$ cat config.mk
export PLATFORM = asap7
export DESIGN_NAME = lbp_window_sched
export DESIGN_NICKNAME = d
export VERILOG_FILES = /design/src/rtl/lbp_window_sched.sv
export SDC_FILE = /design/constraint.sdc
export NUM_CORES = 1
export LEC_CHECK = 0
export ABC_AREA = 1
export ABC_CLOCK_PERIOD_IN_PS = 570
export BUFFER_PORTS_ARGS = -buffer_cell BUFx2_ASAP7_75t_R
export CAP_MARGIN = 40
export CORE_MARGIN = 1
export CORE_UTILIZATION = 62
export CORNER = TC
export CTS_CLUSTER_DIAMETER = 40
export DETAILED_ROUTE_END_ITERATION = 8
export HOLD_SLACK_MARGIN = 6.0
export PLACE_DENSITY_LB_ADDON = 0.25
export SLEW_MARGIN = 20
export SYNTH_ARGS = -nofsm -noshare
export SYNTH_HDL_FRONTEND = slang
export SYNTH_SLANG_ARGS = --single-unit
$ cat constraint.sdc
# times in ps, capacitances in fF
create_clock -name clk -period 570 [get_ports clk]
set_clock_uncertainty 5 [all_clocks]
set_input_delay 114 -clock clk [delete_from_list [all_inputs] [get_ports clk]]
set_output_delay 114 -clock clk [all_outputs]
set_load 0.5 [all_outputs]
$ cat src/rtl/lbp_window_sched.sv
// 3x3 window scheduler for LBP: raster-scans the interior of a DIM x DIM gray image and fetches neighbourhoods with column reuse.
// Optional build macro LBP_SCHED_PERF_EN adds the perf_stall counter output.
module lbp_window_sched #(
    parameter int IMG_LOG2 = 3,
    parameter int DW       = 8
) (
    input  logic                    clk,
    input  logic                    reset,
    input  logic                    start,
    output logic                    gray_req,
    output logic [2*IMG_LOG2-1:0]   gray_addr,
    input  logic [DW-1:0]           gray_data,
    output logic                    win_valid,
    input  logic                    win_ready,
    output logic [9*DW-1:0]         win_data,
    output logic [2*IMG_LOG2-1:0]   win_addr,
    output logic                    busy,
    output logic                    done
`ifdef LBP_SCHED_PERF_EN
    ,
    output logic [15:0]             perf_stall
`endif
);

    localparam int AW = 2 * IMG_LOG2;
    localparam logic [IMG_LOG2-1:0] ONE      = IMG_LOG2'(1);
    localparam logic [IMG_LOG2-1:0] LAST_POS = IMG_LOG2'((1 << IMG_LOG2) - 2);

    typedef enum logic [2:0] {
        S_IDLE    = 3'd0,
        S_FETCH   = 3'd1,
        S_DRAIN   = 3'd2,
        S_PRESENT = 3'd3,
        S_DONE    = 3'd4
    } state_t;

    state_t              state_r, state_s;
    logic [IMG_LOG2-1:0] x_r, x_s, y_r, y_s;
    logic [1:0]          ro_r, ro_s, co_r, co_s;
    logic                gray_req_r, req_s;
    logic [AW-1:0]       gray_addr_r, addr_s;
    logic                win_valid_r, valid_s;
    logic [AW-1:0]       win_addr_r, win_addr_s;
    logic                busy_r, busy_s;
    logic                done_r, done_s;
    logic                shift_s;
    logic                cap_valid_r;
    logic [3:0]          cap_slot_r;
    logic [DW-1:0]       win_r [0:8];

    // Address of the pixel at window offset (co, ro) around centre (cx, cy).
    function automatic logic [AW-1:0] fetch_addr(input logic [IMG_LOG2-1:0] cx,
                                                 input logic [IMG_LOG2-1:0] cy,
                                                 input logic [1:0]          co,
                                                 input logic [1:0]          ro);
        logic [IMG_LOG2-1:0] col;
        logic [IMG_LOG2-1:0] row;
        col = cx - ONE + IMG_LOG2'(co);
        row = cy - ONE + IMG_LOG2'(ro);
        return {row, col};
    endfunction

    // Next-state and next-output decode; outputs are registered one stage later.
    always_comb begin
        state_s    = state_r;
        x_s        = x_r;
        y_s        = y_r;
        ro_s       = ro_r;
        co_s       = co_r;
        req_s      = 1'b0;
        addr_s     = gray_addr_r;
        valid_s    = 1'b0;
        win_addr_s = win_addr_r;
        busy_s     = 1'b0;
        done_s     = 1'b0;
        shift_s    = 1'b0;
        case (state_r)
            S_IDLE, S_DONE: begin
                if (start) begin
                    state_s = S_FETCH;
                    x_s     = ONE;
                    y_s     = ONE;
                    ro_s    = 2'd0;
                    co_s    = 2'd0;
                    req_s   = 1'b1;
                    busy_s  = 1'b1;
                end else begin
                    done_s = (state_r == S_DONE);
                end
            end
            S_FETCH: begin
                busy_s = 1'b1;
                if ((ro_r == 2'd2) && (co_r == 2'd2)) begin
                    state_s = S_DRAIN;
                end else if (ro_r != 2'd2) begin
                    req_s = 1'b1;
                    ro_s  = ro_r + 2'd1;
                end else begin
                    req_s = 1'b1;
                    ro_s  = 2'd0;
                    co_s  = co_r + 2'd1;
                end
            end
            S_DRAIN: begin
                busy_s     = 1'b1;
                valid_s    = 1'b1;
                win_addr_s = {y_r, x_r};
                state_s    = S_PRESENT;
            end
            S_PRESENT: begin
                busy_s  = 1'b1;
                valid_s = 1'b1;
                if (!win_ready) begin
                    state_s = S_PRESENT;
                end else if (x_r != LAST_POS) begin
                    // In-row step: keep two columns, fetch only the new right column.
                    valid_s = 1'b0;
                    shift_s = 1'b1;
                    x_s     = x_r + ONE;
                    ro_s    = 2'd0;
                    co_s    = 2'd2;
                    req_s   = 1'b1;
                    state_s = S_FETCH;
                end else if (y_r != LAST_POS) begin
                    valid_s = 1'b0;
                    x_s     = ONE;
                    y_s     = y_r + ONE;
                    ro_s    = 2'd0;
                    co_s    = 2'd0;
                    req_s   = 1'b1;
                    state_s = S_FETCH;
                end else begin
                    valid_s = 1'b0;
                    busy_s  = 1'b0;
                    done_s  = 1'b1;
                    state_s = S_DONE;
                end
            end
            default: begin
                state_s = S_IDLE;
            end
        endcase
        if (req_s) begin
            addr_s = fetch_addr(x_s, y_s, co_s, ro_s);
        end else begin
            addr_s = gray_addr_r;
        end
    end

    // State, coordinate, output and window registers with read-data capture one cycle after issue.
    always_ff @(posedge clk) begin
        if (reset) begin
            state_r     <= S_IDLE;
            x_r         <= ONE;
            y_r         <= ONE;
            ro_r        <= 2'd0;
            co_r        <= 2'd0;
            gray_req_r  <= 1'b0;
            gray_addr_r <= '0;
            win_valid_r <= 1'b0;
            win_addr_r  <= '0;
            busy_r      <= 1'b0;
            done_r      <= 1'b0;
            cap_valid_r <= 1'b0;
            cap_slot_r  <= 4'd0;
            for (int k = 0; k < 9; k++) begin
                win_r[k] <= '0;
            end
        end else begin
            state_r     <= state_s;
            x_r         <= x_s;
            y_r         <= y_s;
            ro_r        <= ro_s;
            co_r        <= co_s;
            gray_req_r  <= req_s;
            gray_addr_r <= addr_s;
            win_valid_r <= valid_s;
            win_addr_r  <= win_addr_s;
            busy_r      <= busy_s;
            done_r      <= done_s;
            cap_valid_r <= gray_req_r;
            cap_slot_r  <= 4'(ro_r) * 4'd3 + 4'(co_r);
            if (shift_s) begin
                for (int r = 0; r < 3; r++) begin
                    win_r[3*r]     <= win_r[3*r + 1];
                    win_r[3*r + 1] <= win_r[3*r + 2];
                end
            end else if (cap_valid_r) begin
                win_r[cap_slot_r] <= gray_data;
            end
        end
    end

    assign gray_req  = gray_req_r;
    assign gray_addr = gray_addr_r;
    assign win_valid = win_valid_r;
    assign win_addr  = win_addr_r;
    assign busy      = busy_r;
    assign done      = done_r;

    for (genvar k = 0; k < 9; k++) begin : g_win
        assign win_data[DW*k +: DW] = win_r[k];
    end

`ifdef LBP_SCHED_PERF_EN
    logic [15:0] perf_stall_r;
    logic        accept_s;

    assign accept_s = start && ((state_r == S_IDLE) || (state_r == S_DONE));

    // Saturating count of PRESENT cycles the consumer held off.
    always_ff @(posedge clk) begin
        if (reset) begin
            perf_stall_r <= 16'd0;
        end else if (accept_s) begin
            perf_stall_r <= 16'd0;
        end else if ((state_r == S_PRESENT) && !win_ready && (perf_stall_r != 16'hFFFF)) begin
            perf_stall_r <= perf_stall_r + 16'd1;
        end else begin
            perf_stall_r <= perf_stall_r;
        end
    end

    assign perf_stall = perf_stall_r;
`endif

endmodule

[After elaboration in Yosys (flattened, before gate mapping)]
Memory sizes are Yosys's and may differ from the RTL's.
Index checks and enable logic that the tools add are counted.
Storage, ports and cells
  register bits after elaboration: 34
  memory bits (writable): 72
  input port bits: 12
  output and inout bits: 88
  logic and storage cells: 113
  memories kept: 1
Operators by class
  add/sub/neg operators: 9
  $mul: 1
  equal/unequal tests: 11
  mux-type cells: 66
  bitwise operators: 6
  reductions and logical operators: 6
Memories
  win_r: words 9, width 8, read ports 9, clocked after Yosys merged registers in 0, wr ports 9, line 49  | logic [DW-1:0] win_r [0:8];
Operator list (count)
  $mux 8: 7
  $mux 3: 13
  $mux 1: 24
  $mux 2: 12
  $pmux 2 s3: 2
  $pmux 3 s2: 2
  $pmux 3 s4: 1
  $reduce_or 8->1: 1
  $add 3x1->3 const B: 2
  $add 3x2->3: 2
  $eq 3x2->1 const B: 2
  $ne 2x2->1 const B: 3
  $ne 3x3->1 const B: 2
  $or 1x1->1: 6
  $pmux 1 s3: 2
  $sub 3x1->3 const B: 2
  $add 2x1->2 const B: 2
  $add 4x2->4: 1
  $eq 2x2->1 const B: 2
  $mul 2x2->4 const B: 1
  $mux 4: 1
  $pmux 1 s2: 2
  $reduce_or 2->1: 2
  $eq 3x1->1 const B: 1
  other kinds (4): 4

[Longest topological paths before layout]
Gate-level depths: netlist (run 1).
  depth in word-level cells: 9
  mapped depth: 13
  gate-level depth less buffers: 12

[Least setup slack after synthesis (run 1)]
OpenSTA, ideal clock, no wires.
  path kind: input to register
  from: input port win_ready
  to: memory win_r[3][6]
  library setup time: 5.7 ps
  arrival time: 369.1 ps
  data required time: 559.3 ps
  slack: 190.2 ps
  stages: 12
  buffers on the path: 0
  cells stage by stage: INVx2 > NOR2x2 > NAND2x2 > NOR2x2 > NOR2x2 > NAND2x2 > NOR2x2 > INVx2 > NOR2x2 > NOR2x2 > AND2x2 > AO21x2
RTL lines
  start: declaration: line 14  | input logic win_ready,
  end: declaration: line 49

[Final worst setup path (run 1)]
  from: register state_r[0]
  to: register gray_addr_r[5] (netlist: gray_addr[5])
Between the ends
  word-level cells in the longest chain between the ends: 5
  elaborated cells on any way between the ends: 10
  those cells by class: add/sub: 2; eq/ne: 3; mux: 3; reduce/logical: 2
RTL lines
  start: declaration: line 37  | state_t state_r, state_s;
  start signal: assignment: line 170  | state_r <= state_s;
  $eq 3x3->1 / $logic_not 3->1 (equally long branches): line 77  | case (state_r)
  $reduce_or 2->1: line 77
  $pmux 3 s2: line 77
  $sub 3x1->3: line 59  | row = cy - ONE + IMG_LOG2'(ro);
  $add 3x2->3: line 59
  end signal: assignment: line 176  | gray_addr_r <= addr_s;
  end: declaration: line 41  | logic [AW-1:0] gray_addr_r, addr_s;
Several ways; a longest one is shown, not always the timed one.
A chain may end at the register's enable or synchronous reset.

==> qor.txt, run 1 <==
Outcome: complete, no violations
Syn avg cell area: 0.124 um2
Initial Util: 63.3%
Vias per Instance: 6.80
Layout area overhead: 12.4%
Final Hold Viols: 0
Core area: 124 um2
Max-Cap Viols: 0
Clock Pin Slew Worst Setup and Hold Paths: 27 ps
Global-route wire length before repair: 2450 um
DR top layer: M5
Hold crit path type: flip-flop to flip-flop
Worst setup path startpoint: state_r[0]
Pwr dens: 4970 nW/um2
Fin crit share: 66.9%
1st-iter DRT viols: 139
Port Buf Inserts: 99
Largest net degree at the start of global routing: 52
Internal: 320 uW
Yosys warning total: 1
DRT antenna net count: 0
Clock sinks: 106
Top cell type's share of synthesized area: 39.5%
Vias in the first global route: 5274
Routed Wire Length: 1500 um
Detailed-route via count: 5473
Crit path max fanout: 7
R2R Path Start: state_r[0]
Post-route DRC: 0
CP Capture Type: flip-flop
Worst setup SP type: flip-flop
Combinational share of power: 15.9%
Sequential group share of total power: 54.1%
Static leakage: 0.0830 uW
CTS tree: done
H-tree depth: 3
Count of different cell masters after synthesis: 31
GR Overflow Total: 0
RSZ-0062 raised after global routing: no
Io pins: 100
FF-to-FF path depth: 10
Setup bufs post-CTS: 0
Non-Filler Instances: 805
Worst endpoint required time: 619 ps
Ratio of cells with drive above 1 in the final layout: 25.0%
Switching Power: 117 uW
Fmax: 2620 MHz
Synthesis-stage register bit count: 106
Reg2Reg Setup Slack: 189 ps
WP data arrival: 430 ps
Die height: 13.2 um
Syn_nets: 646
Total GRT Usage: 10.6%
M4 routed WL: 125 um
Final nets: 731
Post-synthesis sequential area ratio: 39.5%
Synth area leader: DFFHQNx1
Min cycle time layout: 381 ps
Post-synthesis cell count: 634
# diodes: 0
Clock power share: 30.1%
DR WL/cell: 1.86 um
Final TNS setup: 0 ps
WS Path Type: flip-flop to flip-flop
Slew Viols, Final: 0
Top cells by area, synth: DFFHQNx1, NAND2x1, INVx1
VDD IR max: 0.00342 V
Router iterations before antenna repair: 6
Overall Power: 437 uW
Final HPWL DP: 1160 um
Net Sw Frac: 26.8%
TritonCTS buffer count: 9
Reg2reg end: gray_addr[5]
Rows: 41
Worst-skew pair later-pin latency: 66 ps
Die area: 175 um2
Max-slew headroom: 52.0%
CTS hold repair buffers: 0
Fin Hold WS: 45.8 ps
CP endpoint: gray_addr[5]
WL M2: 509 um
Routed length on M3: 790 um
Cells after DPL: 790
Post-CTS sizing: 0
Setup Viol. Count Final: 0
Mapped cell area: 78.3 um2
CTS max path bufs: 2
RD Place Congestion: 0.546
Layout fillers: 650
Chip width: 13.2 um
Worst-margin pin slew: 153 ps
Clock root cell: BUFx4
-- synthesized netlist by cell type --
cell      number
OAI22x1       25
AOI21x1       31
OA21x2         4
OR3x2          1
NAND2x2        6
INVx2          5
BUFx3          2
NOR3x1         2
AND2x4         1
AO21x1        28
OR4x1          1
AND4x1         1
NOR3x2         1
NOR2x2        12
OR2x2          1
NAND3x1        4
OAI21x1       16
AO221x1        8
XNOR2x2        2
AO21x2         1
OA211x2        9
DFFHQNx1     106
AND2x2        15
XOR2x2         7
BUFx2         25
AND3x1        29
OR3x1          6
NAND2x1      100
NOR2x1        32
AOI22x1       23
INVx1        130
-- flip-flops by register name, indices dropped and copies added, names as in the netlist --
name	cells
busy	1
cap_slot_r	4
cap_valid_r	1
co_r	2
done	1
gray_addr	6
gray_req	1
ro_r	2
state_r	3
win_addr	6
win_r	72
win_valid	1
x_r	3
y_r	3
-- power by group through the flow --
stage	Combinational, uW	Sequential [uW]	Clock [uW]
detailed placement	69.5	246	0
finish	69.4	237	131
global route	72.9	237	140
global placement	68.8	246	0
CTS	69.7	237	133
floorplan	59.4	244	0
-- layout by cell type (no fill, tap or decap), drive strengths merged --
| master | Yosys | final |
|---|---|---|
| NAND2 | 106 | 106 |
| OAI21 | 16 | 16 |
| AOI22 | 23 | 23 |
| AOI21 | 31 | 31 |
| NOR3 | 3 | 3 |
| INV | 135 | 135 |
| DFFHQN | 106 | 106 |
| XNOR2 | 2 | 2 |
| OR4 | 1 | 1 |
| OR2 | 1 | 1 |
| NAND3 | 4 | 4 |
| NOR2 | 44 | 44 |
| AND2 | 16 | 16 |
| AND3 | 29 | 29 |
| AO221 | 8 | 8 |
| OR3 | 7 | 7 |
| OA211 | 9 | 9 |
| AND4 | 1 | 1 |
| AO21 | 29 | 29 |
| OA21 | 4 | 4 |
| OAI22 | 25 | 25 |
| BUF | 27 | 116 |
| XOR2 | 7 | 7 |
-- kinds of logic (layout without fill, tap and decap cells) --
kind of cell | Yosys count | after routing | synth area share [%]
AND/OR/NAND/NOR | 212 | 212 | 26.0
buffers and inverters | 162 | 251 | 10.2
AO/OA/AOI/OAI | 145 | 145 | 22.5
flip-flops | 106 | 106 | 39.5
XOR/XNOR | 9 | 9 | 1.84
-- through the flow --
step | utilization (%) | setup slack [ps] | cell area, um2
after global placement | 69.6 | 145 | 86.1
after CTS | 71.2 | 190 | 88.0
after floorplan | - | 190 | 78.3
after global routing | 71.2 | 177 | 88.0
after detailed placement | 69.6 | 142 | 86.1
final | 71.2 | 189 | 88.0
-- how the worst min path moves through the flow --
stage / start / to / slack, ps / depth (start not counted)
global route: win_r[8][3] / win_r[8][3] / 47 / 1
floorplan: win_r[2][0] / win_r[2][0] / 45 / 1
detailed placement: win_r[5][0] / win_r[5][0] / 46 / 1
global placement: win_r[5][6] / win_r[5][6] / 46 / 1
CTS: win_r[5][0] / win_r[5][0] / 46 / 1
finish: win_r[5][0] / win_r[5][0] / 46 / 1
-- critical path: stages, from the launching register on --
cell and delay, ps:
DFFHQNx1 86, INVx1 36, NAND2x1 48, INVx1 47, AOI21x1 37, OAI21x1 22, NAND2x1 26, INVx1 15
OAI21x1 16, OAI21x1 16, AOI21x1 12
-- final cells by class --
| class | instances | area [um2] | share of cell area [%] |
|---|---|---|---|
| tap | 82 | 2.39 | 2.72 |
| timing repair buffer | 101 | 7.39 | 8.40 |
| sequential | 106 | 30.9 | 35.1 |
| inverter | 135 | 5.98 | 6.79 |
| multi-input combinational | 366 | 39.4 | 44.8 |
| clock buffer | 15 | 1.94 | 2.20 |
-- routing by layer --
| layer | vias to the layer above | global-route usage (%) |
|---|---|---|
| M1 | 2176 | - |
| M6 | 0 | 0 |
| M7 | - | 0 |
| M3 | 306 | 23.2 |
| M4 | 89 | 2.41 |
| M5 | 0 | 4.48 |
| M2 | 2902 | 21.7 |
No activity file was read; power rests on OpenSTA's default activity.
==> inputs of run 2 (changes only) <==
Settings changed: ABC_CLOCK_PERIOD_IN_PS 570 to 310, CORE_UTILIZATION 62 to 52.
Clock period 570 ps to 310 ps, I/O delays scaled along.
==> run 2 against run 1 <==
  * Routed wire length grew 8.4%
  * Core utilization shrank 5.3 points
  * Combinational power increased by 120%
  * Non-clock buffer count grew 74
  * Critical endpoint is now win_r[7][7]
  * Sequential share of layout area down 3.4 points
==> qor.txt, run 2 (synthesized netlist as in run 1, its figures left out) <==
Slew Viols, Final: 0 (unchanged)
Routed Wire Length: 1620 um (+8.4%)
Clock root cell: BUFx4
Fin crit share: 99.5% (+33 points)
Total GRT Usage: 9.83% (-0.82 points)
Hold crit path type: primary input to flip-flop
Initial Util: 52.8% (-10 points)
Vias in the first global route: 5496 (+4.2%)
Detailed-route via count: 5722 (+4.5%)
Combinational share of power: 16.6% (+0.7 points)
Most frequent cells in the layout: INVx1, DFFHQNx1, BUFx2, NAND2x1, BUFx3
Final nets: 805 (+10%)
CP Capture Type: flip-flop
Clock sinks: 106 (unchanged)
Final TNS setup: 0 ps (unchanged)
Post-route DRC: 0 (unchanged)
Clock power share: 37.0% (+6.9 points)
H-tree depth: 3 (unchanged)
Fmax: 3240 MHz (+24%)
Crit path max fanout: 8 (+1)
RSZ-0062 raised after global routing: yes
Net Sw Frac: 24.9% (-1.9 points)
Worst-skew pair later-pin latency: 67 ps (about the same)
Die area: 204 um2 (+16%)
CTS max path bufs: 2 (unchanged)
Switching Power: 232 uW (+98%)
Rows: 45 (+9.8%)
Max reg flops: 72 (unchanged)
FF-to-FF path depth: 11 (+1)
Outcome: complete, no violations
Sequential group share of total power: 46.4% (-7.7 points)
Die height: 14.3 um (+7.8%)
Vias per Instance: 6.44 (-5.2%)
Internal: 699 uW (+120%)
Final HPWL DP: 1300 um (+13%)
Max-Cap Viols: 0 (unchanged)
GR Overflow Total: 0 (unchanged)
Static leakage: 0.102 uW (+23%)
Min cycle time layout: 308 ps (-72.9 ps)
Port Buf Inserts: 99 (unchanged)
Hold path depth: 3 (+2)
RD Place Congestion: 0.568 (+4.0%)
Largest net degree at the start of global routing: 33 (-37%)
Reg2Reg Setup Slack: 2 ps (-187 ps)
1st-iter DRT viols: 87 (-37%)
Ratio of cells with drive above 1 in the final layout: 33.6% (+8.5 points)
Worst-margin pin slew: 94.5 ps (-59.0 ps)
Pwr dens: 9550 nW/um2 (+92%)
Fin Hold WS: 18.3 ps (-27.5 ps)
Layout area overhead: 24.6%
Global-route wire length before repair: 2630 um (+7.4%)
Worst endpoint required time: 369 ps (-250 ps)
Clock Pin Slew Worst Setup and Hold Paths: 33 ps (+6 ps)
WP data arrival: 367 ps (-63 ps)
Router iterations before antenna repair: 4 (-2)
Final Hold Viols: 0 (unchanged)
VDD IR max: 0.00359 V (+5.0%)
DRT antenna net count: 0 (unchanged)
DR WL/cell: 1.83 um (-1.7%)
Chip width: 14.3 um (+7.8%)
Max-slew headroom: 70.5% (+18 points)
Worst setup SP type: flip-flop
TritonCTS buffer count: 9 (unchanged)
Most common cell after layout, fill and taps aside: INVx1
CTS tree: done
Io pins: 100 (unchanged)
Setup Viol. Count Final: 0 (unchanged)
WS Path Type: flip-flop to flip-flop
Core area: 148 um2 (+20%)
Biggest register: win_r
# diodes: 0 (unchanged)
==> run 2: cell count changes in the layout (fill, tap and decap cells not counted), sizes merged <==
cell | before | now
BUF | 116 | 190
INV | 135 | 136
==> run 2: worst max-delay path, cell delays in order, from the launching register on <==
cell	delay, ps
DFFHQNx1	66
BUFx6f	25
NOR2x2	13
NAND2x2	17
NOR2x2	15
NOR2x2	16
NAND2x2	17
OR3x2	46
NOR2x2	21
NOR2x2	28
NAND2x1	22
NAND2x1	12
==> run 2: power by group through the flow <==
stage / Combinational (uW) / Clock (uW) / Sequential [uW]
global placement: 151 / 0 / 450
CTS: 154 / 347 / 432
floorplan: 109 / 0 / 449
global route: 162 / 357 / 433
detailed placement: 152 / 0 / 450
finish: 154 / 345 / 432
==> run 2: final cells by class <==
cell class	instances	area (um2)
Inverter	135	6.02
Tap cell	90	2.62
Clock inverter	1	0.0729
Fill cell	790	50.7
Multi-Input combinational cell	366	40.0
Clock buffer	15	3.08
Timing Repair Buffer	175	14.9
Sequential cell	106	30.9
==> run 2: timing repair <==
item                       4_1_cts  5_1_grt
setup endpoints to repair        1       38
gates resized for setup          0        9
setup buffers                    1        3
pin swaps                        1       11
hold buffers                     0        0
==> run 2: routing by layer <==
metal	vias to the layer above	GRT usage [%]	wire length [um]
M5	0	3.17	57
M2	3029	19.8	568
M3	297	22.2	887
M7	-	0	0
M4	71	2.03	111
M1	2325	-	-
M6	0	0	0
==> run 2: metrics by stage <==
step                      total power, uW  instances  setup slack (ps)  area [um2]  util (%)
after global routing                  952        888             -12.6        97.6      65.8
after detailed placement              602        868             -7.40        93.6      63.1
final                                 932        888              1.64        97.6      65.8
after floorplan                       558        634             -41.2        78.5         -
after CTS                             933        885              1.74        96.8      65.3
after global placement                601        868             -4.69        93.6      63.1
==> run 2: final timing paths <==
check / from / endpoint
min reg2reg: win_r[2][2] / win_r[2][2]
min: gray_data[6] / win_r[4][6]
max: state_r[0] / win_r[7][7]
max reg2reg: state_r[0] / win_r[7][7]
